$ cat src/rtl/ol_walker_pkg.sv
// Shared definitions for the object-list walker and the ISP parser: entry-type
// codes, bit positions of the fields inside a list word, and primitive type encodings.
package ol_walker_pkg;

  localparam int ADDR_W = 24;

  localparam int TYPE_MSB       = 31;
  localparam int TYPE_LSB       = 29;
  localparam int STRIP_FLAG_BIT = 31;
  localparam int LINK_END_BIT   = 28;
  localparam int MASK_MSB       = 30;
  localparam int MASK_LSB       = 25;
  localparam int COUNT_MSB      = 28;
  localparam int COUNT_LSB      = 25;
  localparam int SHADOW_BIT     = 24;
  localparam int SKIP_MSB       = 23;
  localparam int SKIP_LSB       = 21;
  localparam int OFFSET_MSB     = 20;
  localparam int LINK_ADDR_MSB  = 23;
  localparam int LINK_ADDR_LSB  = 2;

  localparam logic [2:0] CODE_TRI  = 3'b100;
  localparam logic [2:0] CODE_QUAD = 3'b101;
  localparam logic [2:0] CODE_RSVD = 3'b110;
  localparam logic [2:0] CODE_LINK = 3'b111;

  typedef enum logic [1:0] {
    PRIM_STRIP = 2'd0,
    PRIM_TRI   = 2'd1,
    PRIM_QUAD  = 2'd2
  } prim_type_e;

  typedef enum logic [2:0] {
    ST_IDLE,
    ST_FETCH,
    ST_DECODE,
    ST_EMIT,
    ST_DONE
  } ol_state_e;

  // Word offset into the parameter buffer; the sum wraps at 24 bits.
  function automatic logic [ADDR_W-1:0] param_addr(input logic [ADDR_W-1:0] base,
                                                    input logic [OFFSET_MSB:0] offset);
    return base + {1'b0, offset, 2'b00};
  endfunction

endpackage

$ cat src/rtl/ol_entry_decode.sv
// Pure combinational split of one object-list word into its entry kind and
// primitive/link fields.
module ol_entry_decode
  import ol_walker_pkg::*;
(
  input  logic [31:0]         word,
  output logic                is_strip,
  output logic                is_tri,
  output logic                is_quad,
  output logic                is_link,
  output logic                is_end,
  output logic [5:0]          strip_mask,
  output logic [3:0]          count,
  output logic                shadow,
  output logic [2:0]          skip,
  output logic [OFFSET_MSB:0] offset,
  output logic [ADDR_W-1:0]   link_addr
);

  logic [2:0] code;

  assign code     = word[TYPE_MSB:TYPE_LSB];
  assign is_strip = ~word[STRIP_FLAG_BIT];
  assign is_tri   = (code == CODE_TRI);
  assign is_quad  = (code == CODE_QUAD);
  assign is_link  = (code == CODE_LINK) && !word[LINK_END_BIT];
  // The reserved code closes the list just like an end-of-list link.
  assign is_end   = ((code == CODE_LINK) && word[LINK_END_BIT]) || (code == CODE_RSVD);

  assign strip_mask = word[MASK_MSB:MASK_LSB];
  assign count      = word[COUNT_MSB:COUNT_LSB];
  assign shadow     = word[SHADOW_BIT];
  assign skip       = word[SKIP_MSB:SKIP_LSB];
  assign offset     = word[OFFSET_MSB:0];
  assign link_addr  = {word[LINK_ADDR_MSB:LINK_ADDR_LSB], 2'b00};

endmodule

$ cat src/rtl/ol_walker.sv
// Object-list walker: fetches list words from VRAM, follows links and hands
// primitive descriptors to the ISP parser over a valid/ready handshake.
module ol_walker
  import ol_walker_pkg::*;
#(
  parameter int LINK_LIMIT = 1024
) (
  input  logic        clock,
  input  logic        reset_n,
  input  logic        ol_start,
  input  logic [23:0] ol_base_addr,
  input  logic [23:0] param_base,
  output logic        ol_vram_rd,
  output logic [23:0] ol_vram_addr,
  input  logic [31:0] ol_vram_din,
  input  logic        ol_vram_ack,
  output logic        prim_valid,
  input  logic        prim_ready,
  output logic [1:0]  prim_type,
  output logic [23:0] prim_param_addr,
  output logic [5:0]  prim_strip_mask,
  output logic [3:0]  prim_count,
  output logic [2:0]  prim_skip,
  output logic        prim_shadow,
  output logic        ol_busy,
  output logic        ol_done,
  output logic        ol_error
);

  localparam int CNT_W = $clog2(LINK_LIMIT + 1);

  ol_state_e          state, state_next;
  logic [ADDR_W-1:0]  ptr;
  logic [ADDR_W-1:0]  param_base_q;
  logic [31:0]        word_q;
  logic [CNT_W-1:0]   link_cnt;
  prim_type_e         prim_type_q;

  logic start_walk, latch_word, load_prim, ptr_step, ptr_link, error_next;

  logic                is_strip, is_tri, is_quad, is_link, is_end;
  logic [5:0]          d_mask;
  logic [3:0]          d_count;
  logic                d_shadow;
  logic [2:0]          d_skip;
  logic [OFFSET_MSB:0] d_offset;
  logic [ADDR_W-1:0]   d_link_addr;

  ol_entry_decode u_decode (
    .word       (word_q),
    .is_strip   (is_strip),
    .is_tri     (is_tri),
    .is_quad    (is_quad),
    .is_link    (is_link),
    .is_end     (is_end),
    .strip_mask (d_mask),
    .count      (d_count),
    .shadow     (d_shadow),
    .skip       (d_skip),
    .offset     (d_offset),
    .link_addr  (d_link_addr)
  );

  // NOTE: every output of this block gets a default first, so no path can infer a latch.
  always_comb begin
    state_next = state;
    ol_vram_rd = 1'b0;
    prim_valid = 1'b0;
    ol_busy    = 1'b0;
    ol_done    = 1'b0;
    start_walk = 1'b0;
    latch_word = 1'b0;
    load_prim  = 1'b0;
    ptr_step   = 1'b0;
    ptr_link   = 1'b0;
    error_next = 1'b0;
    case (state)
      ST_IDLE: begin
        if (ol_start) begin
          start_walk = 1'b1;
          state_next = ST_FETCH;
        end
      end
      ST_FETCH: begin
        ol_busy    = 1'b1;
        ol_vram_rd = 1'b1;
        if (ol_vram_ack) begin
          latch_word = 1'b1;
          state_next = ST_DECODE;
        end
      end
      ST_DECODE: begin
        ol_busy = 1'b1;
        if (is_strip && (d_mask == 6'd0)) begin
          ptr_step   = 1'b1;
          state_next = ST_FETCH;
        end else if (is_strip || is_tri || is_quad) begin
          load_prim  = 1'b1;
          state_next = ST_EMIT;
        end else if (is_link) begin
          ptr_link = 1'b1;
          // This link is the LINK_LIMIT-th one followed: give up on the list.
          if (link_cnt == CNT_W'(LINK_LIMIT - 1)) begin
            error_next = 1'b1;
            state_next = ST_IDLE;
          end else begin
            state_next = ST_FETCH;
          end
        end else if (is_end) begin
          state_next = ST_DONE;
        end
      end
      ST_EMIT: begin
        ol_busy    = 1'b1;
        prim_valid = 1'b1;
        if (prim_ready) begin
          ptr_step   = 1'b1;
          state_next = ST_FETCH;
        end
      end
      ST_DONE: begin
        ol_done    = 1'b1;
        state_next = ST_IDLE;
      end
      default: state_next = ST_IDLE;
    endcase
  end

  // NOTE: sequential state uses non-blocking assignments so all registers update together.
  always_ff @(posedge clock) begin
    if (!reset_n) begin
      state           <= ST_IDLE;
      ptr             <= '0;
      param_base_q    <= '0;
      word_q          <= '0;
      link_cnt        <= '0;
      prim_type_q     <= PRIM_STRIP;
      prim_param_addr <= '0;
      prim_strip_mask <= '0;
      prim_count      <= '0;
      prim_skip       <= '0;
      prim_shadow     <= 1'b0;
      ol_error        <= 1'b0;
    end else begin
      state    <= state_next;
      ol_error <= error_next;
      if (start_walk) begin
        ptr          <= ol_base_addr & 24'hFF_FFFC;
        param_base_q <= param_base;
        link_cnt     <= '0;
      end
      if (latch_word) word_q <= ol_vram_din;
      if (ptr_step)   ptr    <= ptr + 24'd4;
      if (ptr_link) begin
        ptr      <= d_link_addr;
        link_cnt <= link_cnt + CNT_W'(1);
      end
      if (load_prim) begin
        prim_type_q     <= is_strip ? PRIM_STRIP : (is_tri ? PRIM_TRI : PRIM_QUAD);
        prim_param_addr <= param_addr(param_base_q, d_offset);
        prim_strip_mask <= is_strip ? d_mask : 6'd0;
        prim_count      <= is_strip ? 4'd0 : d_count;
        prim_skip       <= d_skip;
        prim_shadow     <= d_shadow;
      end
    end
  end

  assign ol_vram_addr = ptr;
  assign prim_type    = prim_type_q;

endmodule

$ cat config.mk
export PLATFORM = asap7
export DESIGN_NAME = ol_walker
export DESIGN_NICKNAME = d
export VERILOG_FILES = /design/src/rtl/ol_walker_pkg.sv /design/src/rtl/ol_entry_decode.sv /design/src/rtl/ol_walker.sv
export SDC_FILE = /design/constraint.sdc
export NUM_CORES = 1
export LEC_CHECK = 0
export BUFFER_PORTS_ARGS = -buffer_cell BUFx2_ASAP7_75t_R
export CORE_UTILIZATION = 30
export CORNER = BC
export CTS_BUF_LIST = BUFx2_ASAP7_75t_R BUFx4_ASAP7_75t_R BUFx8_ASAP7_75t_R
export DETAILED_ROUTE_END_ITERATION = 10
export GPL_TIMING_DRIVEN = 0
export PLACE_DENSITY = 0.61
export REMOVE_ABC_BUFFERS = 1
export SYNTH_ARGS = -nofsm -noshare
export SYNTH_HDL_FRONTEND = slang
export SYNTH_SLANG_ARGS = --single-unit
$ cat constraint.sdc
# times in ps, capacitances in fF
create_clock -name clock -period 499 [get_ports clock]
set_clock_uncertainty 10 [all_clocks]
set_input_delay 49.9 -clock clock [delete_from_list [all_inputs] [get_ports clock]]
set_output_delay 49.9 -clock clock [all_outputs]
set_load 5 [all_outputs]
$ cat asap7_excerpts/config.mk
# Excerpt of asap7/config.mk
# A value set with ?= is a default, which the design's own settings replace.
export DONT_USE_CELLS          = *x1p*_ASAP7* *xp*_ASAP7*
export DONT_USE_CELLS          += SDF* ICG*
export MIN_ROUTING_LAYER       ?= M2
export MIN_CLK_ROUTING_LAYER   ?= M4
export MAX_ROUTING_LAYER       ?= M7
$ cat asap7_excerpts/tech.lef
# Excerpt of asap7/lef/asap7_tech_1x_201209.lef
LAYER M1
  TYPE ROUTING ;
  DIRECTION VERTICAL ;
  PITCH 0.036 ;
  WIDTH 0.018 ;
END M1
LAYER M2
  TYPE ROUTING ;
  DIRECTION HORIZONTAL ;
  WIDTH 0.018 ;
  PITCH 0.045 0.036 ;
END M2
LAYER M3
  TYPE ROUTING ;
  DIRECTION VERTICAL ;
  PITCH 0.036 ;
  WIDTH 0.018 ;
END M3
LAYER M4
  TYPE ROUTING ;
  DIRECTION HORIZONTAL ;
  PITCH 0.048 ;
  WIDTH 0.024 ;
END M4
LAYER M5
  TYPE ROUTING ;
  DIRECTION VERTICAL ;
  PITCH 0.048 ;
  WIDTH 0.024 ;
END M5
LAYER M6
  TYPE ROUTING ;
  DIRECTION HORIZONTAL ;
  PITCH 0.064 ;
  WIDTH 0.032 ;
END M6
LAYER M7
  TYPE ROUTING ;
  DIRECTION VERTICAL ;
  PITCH 0.064 ;
  WIDTH 0.032 ;
  TYPE ROUTING ;
  DIRECTION VERTICAL ;
END M7
# Excerpt of asap7/lef/asap7sc7p5t_28_R_1x_220121a.lef
SITE asap7sc7p5t
  CLASS CORE ;
  SIZE 0.054 BY 0.270 ;
END asap7sc7p5t
$ cat asap7_excerpts/setRC.tcl
# Excerpt of asap7/setRC.tcl
# kohm/um and fF/um, for estimates until the routed wires are extracted.
set_layer_rc -layer M2 -resistance 4.62311E-02 -capacitance 1.84542E-01
set_layer_rc -layer M3 -resistance 3.63251E-02 -capacitance 1.53955E-01
set_layer_rc -layer M4 -resistance 2.03083E-02 -capacitance 1.89434E-01
set_layer_rc -layer M5 -resistance 1.93005E-02 -capacitance 1.71593E-01
set_layer_rc -layer M6 -resistance 1.18619E-02 -capacitance 1.76146E-01
set_layer_rc -layer M7 -resistance 1.25311E-02 -capacitance 1.47030E-01
set_wire_rc -signal -resistance 3.23151E-02 -capacitance 1.73323E-01
set_wire_rc -clock -resistance 5.13971E-02 -capacitance 1.44549E-01
$ cat asap7_excerpts/cells.lib
/* Excerpt of the cell library that the flow read, with its values unchanged. Cells: for some kinds
   of gate, the type with the most total area after synthesis (run 1). It also covers part of the
   worst setup path after layout (run 1). Delay tables are given for some arcs of that path. Of an
   arc's conditions, only those that set its delay on the path are kept. Further tables are
   examples, with their first few index points only. Units and nominal conditions, the same in each
   file, are given once. Other cells, attributes and tables are omitted. */
/* asap7/lib/NLDM/asap7sc7p5t_OA_RVT_FF_nldm_211120.lib.gz */
library (asap7sc7p5t_OA_RVT_FF_nldm_211120) {
  delay_model : table_lookup;
  capacitive_load_unit (1,ff);
  leakage_power_unit : "1pW";
  time_unit : "1ps";
  voltage_unit : "1V";
  nom_temperature : 0;
  nom_voltage : 0.77;
  operating_conditions (PVT_0P77V_0C) {
    process : 1;
    temperature : 0;
    voltage : 0.77;
  }
  lu_table_template (delay_template_7x7_x1) {
    variable_1 : input_net_transition;
    variable_2 : total_output_net_capacitance;
  }
  cell (OA211x2_ASAP7_75t_R) {
    area : 0.11664;
    leakage_power () {
      value : 109.87;
    }
    pin (Y) {
      direction : output;
      function : "(A1 * B * C) + (A2 * B * C)";
    }
    pin (A1) {
      direction : input;
      capacitance : 0.541166;
    }
    pin (A2) {
      direction : input;
      capacitance : 0.570419;
    }
    pin (B) {
      direction : input;
      capacitance : 0.437017;
    }
    pin (C) {
      direction : input;
      capacitance : 0.447261;
    }
  }
  cell (OAI21x1_ASAP7_75t_R) {
    area : 0.11664;
    pin (Y) {
      direction : output;
      function : "(!A1 * !A2) + (!B)";
      timing () {
        related_pin : "B";
        timing_sense : negative_unate;
        timing_type : combinational;
        when : "(!A1 * A2)";
        cell_fall (delay_template_7x7_x1) {
          index_1 ("5, 10, 20, 40, 80, 160, 320");
          index_2 ("0.72, 1.44, 2.88, 5.76, 11.52, 23.04, 46.08");
          values ( \
            "6.41503, 7.94793, 10.8912, 16.7177, 28.2227, 51.147, 97.0031", \
            "7.78411, 9.36725, 12.2977, 18.1639, 29.6751, 52.5956, 98.4508", \
            "9.66994, 11.7389, 15.2334, 21.1872, 32.652, 55.5896, 101.466", \
            "12.1052, 14.8063, 19.3571, 26.8192, 38.8282, 61.7045, 107.501", \
            "15.1958, 18.5703, 24.6103, 34.2527, 49.8587, 74.4561, 119.809", \
            "19.0765, 23.6156, 31.3625, 44.044, 64.2325, 95.8091, 145.462", \
            "23.9002, 29.6323, 39.6863, 56.1053, 82.5741, 124.173, 187.561" \
          );
        }
      }
    }
    pin (A1) {
      direction : input;
      capacitance : 1.23921;
    }
    pin (A2) {
      direction : input;
      capacitance : 1.07892;
    }
    pin (B) {
      direction : input;
      capacitance : 1.37889;
    }
  }
}
/* asap7/lib/NLDM/asap7sc7p5t_SIMPLE_RVT_FF_nldm_211120.lib.gz */
library (asap7sc7p5t_SIMPLE_RVT_FF_nldm_250407) {
  lu_table_template (delay_template_7x7) {
    variable_1 : input_net_transition;
    variable_2 : total_output_net_capacitance;
  }
  cell (NAND2x1_ASAP7_75t_R) {
    area : 0.08748;
    cell_leakage_power : 73.0228;
    leakage_power () {
      value : 73.0228;
    }
    pin (Y) {
      direction : output;
      function : "(!A) + (!B)";
    }
    pin (A) {
      direction : input;
      capacitance : 1.07898;
    }
    pin (B) {
      direction : input;
      capacitance : 1.08055;
    }
  }
  cell (OR3x1_ASAP7_75t_R) {
    area : 0.08748;
    pin (Y) {
      direction : output;
      function : "(A) + (B) + (C)";
      timing () {
        related_pin : "A";
        timing_sense : positive_unate;
        timing_type : combinational;
        cell_fall (delay_template_7x7) {
          index_1 ("5, 10, 20, 40, 80, 160, 320");
          index_2 ("0.72, 1.44, 2.88, 5.76, 11.52, 23.04, 46.08");
          values ( \
            "17.9991, 20.5635, 24.8166, 32.2026, 45.8747, 72.5993, 125.823", \
            "19.2306, 21.7854, 26.045, 33.4353, 47.1098, 73.841, 127.065", \
            "22.079, 24.6317, 28.8915, 36.2849, 49.9621, 76.7037, 129.928", \
            "26.5332, 29.1725, 33.542, 41.0852, 54.8386, 81.5859, 134.822", \
            "33.1559, 35.8486, 40.2492, 47.8224, 61.7935, 88.764, 142.04", \
            "43.2044, 46.103, 50.6897, 58.3465, 72.2511, 99.2284, 152.798", \
            "59.3552, 62.4705, 67.4788, 75.4555, 89.3861, 116.242, 169.615" \
          );
        }
      }
    }
    pin (A) {
      direction : input;
      capacitance : 0.653695;
    }
    pin (B) {
      direction : input;
      capacitance : 0.613187;
    }
    pin (C) {
      direction : input;
      capacitance : 0.646268;
    }
  }
}
/* asap7/lib/NLDM/asap7sc7p5t_SEQ_RVT_FF_nldm_220123.lib */
library (asap7sc7p5t_SEQ_RVT_FF_nldm_220123) {
  power_lut_template (passive_power_template_7x1) {
    variable_1 : input_transition_time;
  }
  cell (DFFHQNx1_ASAP7_75t_R) {
    area : 0.2916;
    leakage_power () {
      value : 150.698;
    }
    pin (QN) {
      direction : output;
      function : "IQN";
    }
    pin (CLK) {
      direction : input;
      capacitance : 0.52201;
      internal_power () {
        when : "(!D * !QN)";
        fall_power (passive_power_template_7x1) {
          index_1 ("5, 10");
          values ( \
            "0.729938, 0.724046" \
          );
        }
      }
    }
    pin (D) {
      direction : input;
      capacitance : 0.62135;
    }
    ff (IQN,IQNN) {
      clocked_on : "CLK";
      next_state : "!D";
    }
  }
}
**Word level (Yosys, flattened, before mapping)**

Cells that the tools add are included.

- Input port bits: 85
- Flip-flop bits (word level): 135

- Reductions and logical operators: 16
- Add/subtract/negate cells: 3
- Bitwise gates (word level): 4
- Equal/unequal tests: 13
- Mux-type cells: 37

Operators with widths:

| kind | count |
|---|---|
| 2-to-1 mux 24 bit | 3 |
| adder 24 x 23 -> 24 bit | 1 |
| adder 24 x 3 -> 24 bit, second input constant | 1 |
| 2-to-1 mux 11 bit | 2 |
| 2-to-1 mux 3 bit | 7 |
| 2-to-1 mux 1 bit | 19 |
| == test 3 bit, second input constant | 5 |
| case mux 3 bit (4 select lines) | 1 |
| adder 11 x 1 -> 11 bit, second input constant | 1 |
| == test 11 x 10 -> 1 bit, second input constant | 1 |
| == test 3 x 2 -> 1 bit, second input constant | 2 |
| logical NOT 6 bit | 1 |
| 2-to-1 mux 6 bit | 1 |
| inequality test 2 bit, second input constant | 3 |
| inequality test 5 bit, second input constant | 1 |
| OR reduction 5 bit | 1 |
| 2-to-1 mux 2 bit | 2 |
| 2-to-1 mux 4 bit | 1 |
| inverter 1 bit | 4 |
| AND reduction 4 bit | 1 |
| nonzero test 2 bit | 2 |
| == test 3 x 1 -> 1 bit, second input constant | 1 |
| logical AND 1 bit | 3 |
| logical NOT 3 bit | 1 |
| 6 further kinds | 8 |

**Depth between registers and ports, before layout**

Gate-level depths: netlist (run 1).

- Depth in word-level cells: 8
- Gate-level depth with buffers: 10
- Gate-level depth less buffers: 9

**Cells and area by module**

A second synthesis (run 1) with hierarchy kept.

- Cell total of the unflattened synthesis: 1035
- Area total of the unflattened synthesis: 121.481 sq um

By module, submodules not included:

| module | area an instance (sq um) | cells each | sequential area each (sq um) | instances |
|---|---|---|---|---|
| ol_walker | 116.553 | 967 | 39.366 | 1 |
| ol_entry_decode | 4.928 | 68 | 0.000 | 1 |

**Worst setup path before layout (run 1)**

No wires, ideal clock.

- Path kind: register to register
- From: reg ptr[5] (netlist: ol_vram_addr[5])
- To: reg ptr[22] (netlist: ol_vram_addr[22])
- Arrival time: 273.0 ps
- Setup slack: 205.9 ps
- Required time: 478.9 ps
- Library setup time: 10.1 ps
- Stages on the path, launching flop included: 8
- Buffers on the path: 0
- Path through: DFFHQNx1 OR5x1 OR5x1 OR5x1 OR4x1 XNOR2x1 OA22x2 OA211x2

- Word-level cells in the longest chain between the ends: 3

Ends and longest elaborated chain:

| what | RTL line | RTL |
|---|---|---|
| start, declared | ol_walker.sv:33 | `logic [ADDR_W-1:0] ptr;` |
| start signal, assigned | ol_walker.sv:148 | `ptr <= ol_base_addr & 24'hFF_FFFC;` |
| start signal, assigned | ol_walker.sv:153 | `if (ptr_step) ptr <= ptr + 24'd4;` |
| start signal, assigned | ol_walker.sv:155 | `ptr <= d_link_addr;` |
| adder 24 x 3 -> 24 bit | ol_walker.sv:153 |  |
| 2-to-1 mux 24 bit | ol_walker.sv:153 |  |
| 2-to-1 mux 24 bit | ol_walker.sv:154 | `if (ptr_link) begin` |

No other way between the ends.
A chain may end at the register's enable or synchronous reset.

**Final worst setup path (run 1)**

- From: reg word_q[31]
- To: reg prim_param_addr[16]

- Word-level cells in the longest chain between the ends: 6

Ends and longest elaborated chain:

| what | RTL line | RTL |
|---|---|---|
| start, declared | ol_walker.sv:35 | `logic [31:0] word_q;` |
| start signal, assigned | ol_walker.sv:152 | `if (latch_word) word_q <= ol_vram_din;` |
| == test 3 bit or inverter 1 bit (tied branches) | ol_entry_decode.sv:24, ol_entry_decode.sv:23 |  |
| logical OR 1 bit (2 in series) | ol_walker.sv:97 | `end else if (is_strip \|\| is_tri \|\| is_quad) begin` |
| 2-to-1 mux 1 bit | ol_walker.sv:97 |  |
| 2-to-1 mux 1 bit (*) | ol_walker.sv:94 | `if (is_strip && (d_mask == 6'd0)) begin` |
| 2-to-1 mux 1 bit (*) | ol_walker.sv:77 | `case (state)` |
| end signal, assigned | ol_walker.sv:160 | `prim_param_addr <= param_addr(param_base_q, d_offset);` |
| end, declared | ol_walker.sv:20 | `output logic [23:0] prim_param_addr,` |

Mark *: on every way between the ends. The rest lies on a longest branch, timed or not.

**Use of the excerpt's cells after synthesis (run 1)**

Instances and area:

| library cell | count | total area (sq um) |
|---|---|---|
| DFFHQNx1 | 135 | 39.366 |
| OA211x2 | 92 | 10.731 |
| NAND2x1 | 92 | 8.048 |
| OR3x1 | 21 | 1.837 |
| OAI21x1 | 10 | 1.166 |
| other types (31) | 530 | 50.491 |
| all cells | 880 | 111.639 |

**Slew, load and delay along the final worst setup path (run 1)**

Loads are pin plus wire capacitance. Wire resistance can move a delay away from a plain table lookup.

- Path kind: register to register
- Clock arrival at the launching flip-flop: 60.5 ps

Arc by arc:

| library cell | arc | edges | wire delay to the input (ps) | slew at the input (ps) | load capacitance (fF) | arc delay (ps) |
|---|---|---|---|---|---|---|
| DFFHQNx1 | CLK->QN | rise->fall | 0.0 | 14.7 | 15.25 | 75.9 |
| AND3x1 | A->Y | fall->fall | 1.7 | 87.6 | 1.91 | 25.8 |
| AOI211x1 | A2->Y | fall->rise | 0.1 | 13.6 | 12.23 | 53.6 |
| OAI21x1 | B->Y | rise->fall | 2.7 | 117.6 | 35.52 | 102.6 |
| OR3x1 | A->Y | fall->fall | 20.6 | 197.7 | 0.64 | 46.7 |
| OA211x2 | B->Y | fall->fall | 0.1 | 11.7 | 0.72 | 26.2 |
| AND3x1 | C->Y | fall->fall | 0.1 | 11.3 | 0.79 | 13.6 |

- Arrival time: 430.4 ps
- Required time: 545.0 ps
- Setup slack: 114.7 ps

==> summary.txt, run 1 <==
Run status
  – Outcome: completed

Power
  – Leakage power: 0.0879 uW
  – Final Total Pwr: between 1000 and 1500 uW
  – Maximum VDD drop: approximately 2.1 mV
  – Power Density: ~8800 nW/um^2

Global routing
  – Vias in the first global route: between 8000 and 9000
  – Largest net degree at the start of global routing: between 40 and 50
  – Global Route Usage Sum: roughly 7.6%
  – Grt total ovfl: 0
  – First-pass GRT wire length: 4.33 mm

STA
  – Fin crit share: between 70% and 80%
  – Slew headroom: approximately a quarter
  – Setup violators final: 0
  – Setup TNS Final: 0 ps
  – Top achievable clock speed: ~2600 MHz
  – Slew Limit Fails: 0
  – RSZ-0062 raised after global routing: no
  – Worst-margin pin slew: 235 ps
  – Hold Vio Cnt, Final: 0
  – Min cycle time layout: approximately 380 ps

Synth
  – Predominant post-synthesis flop cell: DFFHQNx1
  – Seq cells post-synth: between 100 and 150
  – Synth Cell Area: between 100 and 150 um^2
  – Seq/Total Area, Yosys: between 30% and 40%
  – Async set-reset flop share out of synthesis: 0%
  – Mapped Cells: 880
  – Syn_area_per_cell: 0.127 um^2
  – Netlist cell types: 36
  – Warnings from Yosys: 1

Drt
  – Routed WL per cell: approximately 2.4 um
  – Antenna Nets Post-Route: 0
  – Drt via density: between 7 and 8
  – Initial DRT Pass Iterations: 4
  – Via count: 8667
  – DRT iter0 DRCs: ~220
  – DRC: 0
  – Drt total wl: between 2 and 3 mm

Critical path
  – Critical path depth: 6
  – Crit-path cells: AND3x1 > AOI211x1 > OAI21x1 > OR3x1 > OA211x2 > AND3x1
  – Buf/Inv on CP: 0
  – FF-to-FF setup slack: about 110 ps
  – Startpoint types: flip-flop
  – Cell family contributing the most delay on the critical path: compound AO/OA/AOI/OAI gates
  – Crit end category: flip-flop
  – WS Path Type: flip-flop to flip-flop
  – Max incr delay on CP: roughly 100 ps
  – Crit-path slowest cell: OAI21x1
  – Max FO, Critical Path: 34
  – R2R cell count: 6
  – Crit path top cell by count: AND3x1
  – Worst Path Arrival: between 400 and 500 ps
  – CP required: around 550 ps

Run
  – Max-Cap Viols: 0

Finish
  – Fillers: around 1800
  – Final net count: approximately 1100
  – Ant diodes: 0
  – Share of cells above drive strength 1: between 40 and 50%
  – Register area: 39.4 um^2
  – Area of the multi-input gates: around 63 um^2
  – P&R area growth vs syn: 19.0%
  – Final Cell Area: between 100 and 150 um^2

Clock tree
  – CTS max path bufs: 2
  – Root Buffer: BUFx4
  – Num Clock Sinks: approximately 140
  – Clock Latency Late Sink: slightly above 60 ps
  – Cts bufs inserted: 17
  – H-tree depth: 4
  – Buffer count from post-CTS setup fixing: 0
  – TritonCTS clock tree: built
  – Clk slew on worst S/H paths: between 10 and 15 ps

Placement
  – Placed inst area: between 100 and 150 um^2
  – I/O Buffers: between 150 and 200
  – Global placer's final weighted congestion: between 0.5 and 0.6
  – Detail Placement HPWL: between 2 and 2.5 mm

Hold path
  – Worst Hold Class: primary input to flip-flop
  – WHS Path Cells: 4

Floorplanning
  – Num rows: 71
  – DIE AREA: 453 um^2
  – Num ports: about 150
  – Core ar.: around 370 um^2
  – Die Y: 21.3 um
  – Initial core utilization: 30.3%
  – Die width: roughly 21 um
[final cells by class]
| cell class | count | share of cell area (%) |
|---|---|---|
| Multi-Input combinational cell | 579 | 47.7 |
| Sequential cell | 135 | 29.6 |
| Timing Repair Buffer | 212 | 12.5 |
| Inverter | 107 | 3.52 |
| Tap cell | 142 | 3.12 |
| Clock buffer | 20 | 2.58 |
| Clock inverter | 12 | 1.01 |
[synthesized netlist by cell type (3+ instances only)]
library cell | instances | area [um^2]
OA211x2 | 92 | 10.7
INVx1 | 107 | 4.68
AND2x2 | 33 | 2.89
AO21x1 | 43 | 3.76
OR4x1 | 10 | 1.02
AO22x1 | 3 | 0.394
MAJx2 | 18 | 2.36
NAND2x1 | 92 | 8.05
DFFHQNx1 | 135 | 39.4
OAI21x1 | 10 | 1.17
AOI21x1 | 8 | 0.933
OR2x2 | 29 | 2.54
NOR2x1 | 16 | 1.40
AND3x1 | 30 | 2.62
BUFx2 | 59 | 4.30
XOR2x2 | 23 | 3.69
OR3x1 | 21 | 1.84
OA21x2 | 48 | 4.90
OA22x2 | 7 | 1.02
AND4x1 | 12 | 1.22
AO221x1 | 10 | 1.46
XNOR2x2 | 25 | 4.01
OR5x1 | 8 | 0.933
OAI22x1 | 17 | 2.48
AO32x1 | 9 | 1.05
[cells by family after synthesis]
group / after synthesis / synth area share, %
compound gates: 256 / 26.6
simple gates: 254 / 20.6
buf+inv: 166 / 8.04
flops: 135 / 35.3
xor+xnor: 50 / 7.21
fa+ha+maj: 19 / 2.30
[per-layer routing]
metal  GRT usage [%]  vias to the layer above  wire length (um)  part of all wire, %
M3              14.6                      414              1320                   46
M6                 0                        0                 0                    0
M2              17.6                     4756              1190                   42
M4              2.51                      104               209                  7.3
M1                 -                     3393                 -                    -
M5              2.62                        0               129                  4.5
M7                 0                        -                 0                    0
[flip-flops by register name, summed over array words and instances (netlist names)]
name / count
ol_error: 1
prim_type: 2
prim_strip_mask: 6
prim_skip: 3
ol_vram_addr: 24
prim_count: 4
prim_shadow: 1
state: 3
param_base_q: 24
word_q: 32
prim_param_addr: 24
link_cnt: 11
[cell usage in the layout, fill, tap and decap left out, types with 2 or more instances in the layout]
| master | synthesis | layout |
|---|---|---|
| AND2x2 | 33 | 33 |
| AND3x1 | 30 | 30 |
| AND4x1 | 12 | 12 |
| AO21x1 | 43 | 43 |
| AO221x1 | 10 | 10 |
| AO22x1 | 3 | 3 |
| AO32x1 | 9 | 9 |
| AOI211x1 | 2 | 2 |
| AOI21x1 | 8 | 8 |
| BUFx12f | 0 | 2 |
| BUFx16f | 0 | 3 |
| BUFx2 | 59 | 207 |
| BUFx8 | 0 | 19 |
| DFFHQNx1 | 135 | 135 |
| INVx1 | 107 | 107 |
| INVx3 | 0 | 2 |
| INVx4 | 0 | 3 |
| INVx5 | 0 | 2 |
| INVx6 | 0 | 3 |
| MAJx2 | 18 | 18 |
| NAND2x1 | 92 | 92 |
| NAND3x1 | 2 | 2 |
| NOR2x1 | 16 | 16 |
| OA211x2 | 92 | 92 |
| OA21x2 | 48 | 48 |
| OA22x2 | 7 | 7 |
| OA31x2 | 2 | 2 |
| OAI21x1 | 10 | 10 |
| OAI22x1 | 17 | 17 |
| OR2x2 | 29 | 29 |
| OR3x1 | 21 | 20 |
| OR4x1 | 10 | 10 |
| OR5x1 | 8 | 8 |
| XNOR2x1 | 2 | 2 |
| XNOR2x2 | 25 | 25 |
| XOR2x2 | 23 | 23 |
[per-stage QoR]
step,instances,util (%),hold WS [ps],worst slack (ps)
final,1207,36.0,4.58,115
after CTS,1207,36.0,2.39,123
after detailed placement,1119,33.6,26.0,124
after global routing,1207,36.0,1.62,107
after global placement,1114,33.2,25.6,101
after floorplan,821,-,24.3,157
[path summary, 6_finish.rpt]
kind | to | startpoint
setup / recovery | prim_param_addr[16] | word_q[31]
hold / removal | ol_vram_addr[14] | ol_base_addr[14]
setup reg to reg | prim_param_addr[16] | word_q[31]
hold reg to reg | prim_param_addr[21] | prim_param_addr[21]
[power by group]
group	switching (uW)	internal [uW]	total (uW)
logic	143	153	296
registers	40.0	454	494
clock network	188	194	382
[worst register-to-register path, stage by stage (launching register included)]
cell and delay, ps:
DFFHQNx1 76, AND3x1 28, AOI211x1 54, OAI21x1 105
OR3x1 67, OA211x2 26, AND3x1 14
[what timing repair did]
item                                   4_1_cts  5_1_grt
hold buffers                                56        0
endpoints found under the hold margin       56        0
gates resized for setup                      0        0
Power figures use the tool's default switching activity.
==> inputs of run 2 (changes only) <==
Settings changed: PLACE_DENSITY 0.61 to 0.63.
Clock period 499 ps to 330 ps, I/O delays scaled along.
==> run 2 against run 1 <==
Total power up 50%. Core utilization grew 1.6 points. Register-to-register slack got worse by 91 ps. Die area stayed put. Fmax is 26% higher. Via count rose by 3.9%. Sequential share of layout area is 1.2 points lower. Sequential power rose by 52%. Global-route usage rose by 0.39 points. Count of clock-buffer cells in the layout down 1. Critical endpoint is now ol_vram_addr[23].
==> summary.txt, run 2 (synthesis gave the netlist of run 1 again) <==
Finish
  – Fillers: ~1900
  – Commonest non-fill, non-tap cell in the layout: BUFx2
  – Final Core Density: between 30% and 40%
  – P&R area growth vs syn: 24.2%
  – Share of cells above drive strength 1: a little over half
  – Ant diodes: 0
  – Most frequent cells in the layout: BUFx2 (281), DFFHQNx1 (134), INVx1 (107), OA211x2 (92), NAND2x1 (91)
  – Final Cell Area: ~140 um^2
  – Final net count: 1220
  – Max reg flops: 32
  – Largest Register: word_q

Drt
  – Drt via density: roughly 7.0
  – Via count: 9008
  – M4 wire length: 266 um
  – Routed WL per cell: between 2 and 2.5 um
  – Initial DRT Pass Iterations: 4
  – Routed wl M3: roughly 1.4 mm
  – DRT iter0 DRCs: around 240
  – M2 Wirelength: between 1 and 1.5 mm
  – Drt total wl: between 2 and 3 mm
  – DRC: 0
  – Antenna Nets Post-Route: 0

STA
  – Fin crit share: 92.8%
  – Slew headroom: a little under three fifths
  – Setup violators final: 0
  – PnR worst setup slack: 23.9 ps
  – Min cycle time layout: 306 ps
  – Hold Vio Cnt, Final: 0
  – Slew Limit Fails: 0
  – Top achievable clock speed: approximately 3300 MHz
  – RSZ-0062 raised after global routing: no
  – Worst-margin pin slew: approximately 140 ps

Clock tree
  – Num Clock Sinks: 135
  – Clk slew on worst S/H paths: roughly 14 ps
  – CTS max path bufs: 2
  – Clock Latency Late Sink: 60 ps
  – Root Buffer: BUFx4
  – TritonCTS clock tree: built
  – Cts bufs inserted: 17
  – H-tree depth: 4

Critical path
  – Max FO, Critical Path: 5
  – Worst R2R Start: ol_vram_addr[5]
  – Startpoint types: flip-flop
  – Crit end category: flip-flop
  – Worst Path Arrival: approximately 350 ps
  – WS Path Type: flip-flop to flip-flop
  – CP required: ~380 ps
  – CP Launch Point: ol_vram_addr[5]
  – FF-to-FF setup slack: between 20 and 25 ps

Power
  – Final Total Pwr: roughly 1800 uW
  – Maximum VDD drop: approximately 3.6 mV
  – Leakage power: 0.0920 uW
  – Power Density: around 13000 nW/um^2

Global routing
  – Largest net degree at the start of global routing: 49
  – Vias in the first global route: ~8600
  – Global Route Usage Sum: 8.01%
  – First-pass GRT wire length: between 4 and 5 mm
  – Grt total ovfl: 0

Floorplanning
  – Initial core utilization: a little under a third
  – Num ports: 154
  – Die width: 21.3 um
  – Num rows: 71
  – Core ar.: 369 um^2
  – DIE AREA: roughly 450 um^2
  – Die Y: around 21 um

Placement
  – I/O Buffers: 151
  – Global placer's final weighted congestion: 0.528
  – Placed inst area: between 100 and 150 um^2
  – DP Worst Slack: -47.4 ps
  – Detail Placement HPWL: 2.07 mm

Run status
  – Outcome: completed

Hold path
  – Min-delay src: ol_base_addr[15]
  – Worst Hold Class: primary input to flip-flop

Run
  – Max-Cap Viols: 0
run 2: per-layer routing:
layer | up-vias | global-route usage (%) | share of wire, %
M4 | 115 | 3.23 | 8.9
M6 | 0 | 0 | 0
M3 | 488 | 15.6 | 47
M7 | - | 0 | 0
M2 | 4843 | 18.0 | 40
M1 | 3560 | - | -
M5 | 2 | 2.34 | 4.0
run 2: timing repair:
item | CTS | global route
endpoints found under the setup margin | 32 | 8
hold endpoints to repair | 69 | 2
resized for setup | 1 | 2
gates cloned | 2 | 0
pin swaps | 1 | 0
setup buffers | 6 | 0
hold buffers | 128 | 2
run 2: through the flow:
| step | cells | TNS, ps | hold WS [ps] |
|---|---|---|---|
| final | 1288 | 0 | 4.63 |
| after detailed placement | 1119 | -543 | 25.7 |
| after global placement | 1114 | -3222 | 25.7 |
| after CTS | 1286 | 0 | 0.102 |
| after floorplan | 821 | -12.1 | 22.5 |
| after global routing | 1288 | 0 | 0.420 |
run 2: critical path, cell delays in order (launching register included):
cell and delay, ps:
DFFHQNx1 47, OR5x1 48, OR5x1 50, OR5x1 49, OR5x1 41, XNOR2x1 17, AO21x1 15, AO32x1 22
run 2: worst paths after layout:
kind,endpoint,cells after the start
setup / recovery,ol_vram_addr[23],7
hold / removal,ol_vram_addr[15],5
setup reg to reg,ol_vram_addr[23],7
hold reg to reg,prim_param_addr[21],1
run 2: where the power goes:
part / internal [uW] / total (uW) / switching [uW]
registers: 687 / 749 / 62.2
logic: 247 / 471 / 223
clock network: 273 / 537 / 264
total: 1210 / 1760 / 550
run 2: cell type report:
cell class	instances	area, um^2	share of cell area, %
clock buffers	19	3.25	2.35
clock inverters	12	0.948	0.684
inverters	107	4.68	3.38
multi-input cells	581	63.6	45.9
flip-flops and latches	135	39.4	28.4
well taps	142	4.14	2.99
repair buffers	292	22.6	16.3
==> inputs of run 3 (changes only) <==
Settings changed: PLACE_DENSITY 0.63 to 0.61.
Clock period 330 ps to 380 ps, I/O delays scaled along.
==> run 3 against run 2 <==
Die area unchanged. Fmax down 18%. Global-route usage down 0.32 points. Via count up 0.50%. Core utilization down 0.11 points. Combinational power down 14%. Hold slack better by 0.70 ps. Non-clock buffer count down 10. Clock power down 6.5%. Largest power group unchanged. Register-to-register slack worse by 19 ps. Final cell count down 0.78%. Sequential power down 13%.
==> summary.txt, run 3 (synthesis gave the netlist of run 1 again) <==
STA
  – RSZ-0062 raised after global routing: no
  – Setup TNS Final: 0 ps
  – PnR worst setup slack: between 5 and 6 ps
  – Hold_ws: ~5.3 ps
  – Slew Limit Fails: 0
  – Setup violators final: 0
  – Hold Vio Cnt, Final: 0
  – Top achievable clock speed: 2670 MHz
  – Min cycle time layout: around 370 ps
  – Worst-margin pin slew: 151 ps
  – Fin crit share: between 90% and 100%
  – Slew headroom: a little over half

Drt
  – M2 Wirelength: between 1 and 1.5 mm
  – DRC: 0
  – DR top layer: M5
  – Drt via density: slightly above 7
  – Routed wl M3: around 1.4 mm
  – Antenna Nets Post-Route: 0
  – Via count: just over 9000
  – Initial DRT Pass Iterations: 4
  – M4 wire length: about 220 um
  – Routed WL per cell: ~2.3 um
  – DRT iter0 DRCs: approximately 230
  – Drt total wl: ~3.0 mm

Finish
  – P&R area growth vs syn: 23.8%
  – Largest Register: word_q
  – Ant diodes: 0
  – Most frequent cells in the layout: BUFx2 (271), DFFHQNx1 (135), INVx1 (107), NAND2x1 (92), OA211x2 (92)
  – Fillers: 1840
  – Area of the multi-input gates: around 63 um^2
  – Final Cell Area: 138 um^2
  – Final net count: between 1000 and 1500
  – Max reg flops: 32
  – Commonest non-fill, non-tap cell in the layout: BUFx2
  – Share of cells above drive strength 1: a little over half
  – Register area: slightly below 40 um^2

Floorplanning
  – Die width: 21.3 um
  – Die Y: ~21 um
  – Num ports: approximately 150
  – DIE AREA: 453 um^2
  – Core ar.: between 300 and 400 um^2
  – Num rows: slightly above 70
  – Initial core utilization: roughly 30%

Global routing
  – Grt total ovfl: 0
  – Global Route Usage Sum: under 10%
  – Largest net degree at the start of global routing: 48
  – First-pass GRT wire length: 4.41 mm
  – Vias in the first global route: between 8000 and 9000

Clock tree
  – Cells resized by post-CTS repair: 0
  – Clock Latency Late Sink: roughly 61 ps
  – CTS max path bufs: 2
  – TritonCTS clock tree: built
  – Root Buffer: BUFx4
  – Cts bufs inserted: 17
  – Clk slew on worst S/H paths: roughly 15 ps
  – Num Clock Sinks: between 100 and 150
  – H-tree depth: 4

Placement
  – DP Worst Slack: 5.05 ps
  – I/O Buffers: around 150
  – Placed inst area: 124 um^2
  – Detail Placement HPWL: 2.06 mm
  – Global placer's final weighted congestion: 0.556

Critical path
  – Startpoint types: flip-flop
  – Crit end category: flip-flop
  – CP required: 426 ps
  – Worst Path Arrival: roughly 420 ps
  – WS Path Type: flip-flop to flip-flop
  – Max FO, Critical Path: 31

Power
  – Maximum VDD drop: approximately 2.7 mV
  – Power Density: 11300 nW/um^2
  – Leakage power: ~0.09 uW

Hold path
  – Worst Hold Class: primary input to flip-flop

Run status
  – Outcome: completed

Run
  – Max-Cap Viols: 0
## run 3: cell count changes in the layout (fill, tap and decap cells not counted), sizes merged
cell	change
BUF	-9
CKINVDC	+1
INV	-1
OA21	-1
## run 3: metal layers
metal | track usage [%] | vias to the layer above
M1 | - | 3537
M2 | 17.6 | 4994
M3 | 15.1 | 412
M4 | 2.52 | 110
M5 | 2.49 | 0
M6 | 0 | 0
M7 | 0 | -
## run 3: worst paths after layout
path	from	end	slack [ps]	depth (start not counted)
setup / recovery	word_q[31]	prim_param_addr[23]	5	6
hold reg to reg	prim_param_addr[21]	prim_param_addr[21]	26	1
hold / removal	ol_base_addr[17]	ol_vram_addr[17]	5	4
setup reg to reg	word_q[31]	prim_param_addr[23]	5	6
## run 3: through the flow
stage	cells	power, uW	utilization [%]
floorplan	821	953	-
global placement	1114	1040	33.2
detailed placement	1119	1040	33.6
CTS	1271	1560	37.3
global route	1278	1600	37.5
finish	1278	1560	37.5
## run 3: final cells by class
cell class	count	share of cell area [%]
Clock buffer	20	2.48
Clock inverter	12	0.971
Inverter	107	3.39
Multi-Input combinational cell	580	45.9
Sequential cell	135	28.5
Tap cell	142	3.00
Timing Repair Buffer	282	15.8
## run 3: power breakdown
part           total (uW)  internal [uW]  switching (uW)
Clock                 502            254             248
Sequential            649            596            53.4
Combinational         406            213             193
## run 3: critical path: stages, from the launching register on
cell and delay [ps]:
DFFHQNx1 88, AND3x1 36, AOI211x1 73, OA21x2 66, AND3x1 31, AO32x1 23, OR3x1 20
## run 3: what timing repair did
action	in CTS	in global routing
setup endpoints to repair	0	3
setup buffers	0	6
hold endpoints to repair	64	0
hold buffers	120	0
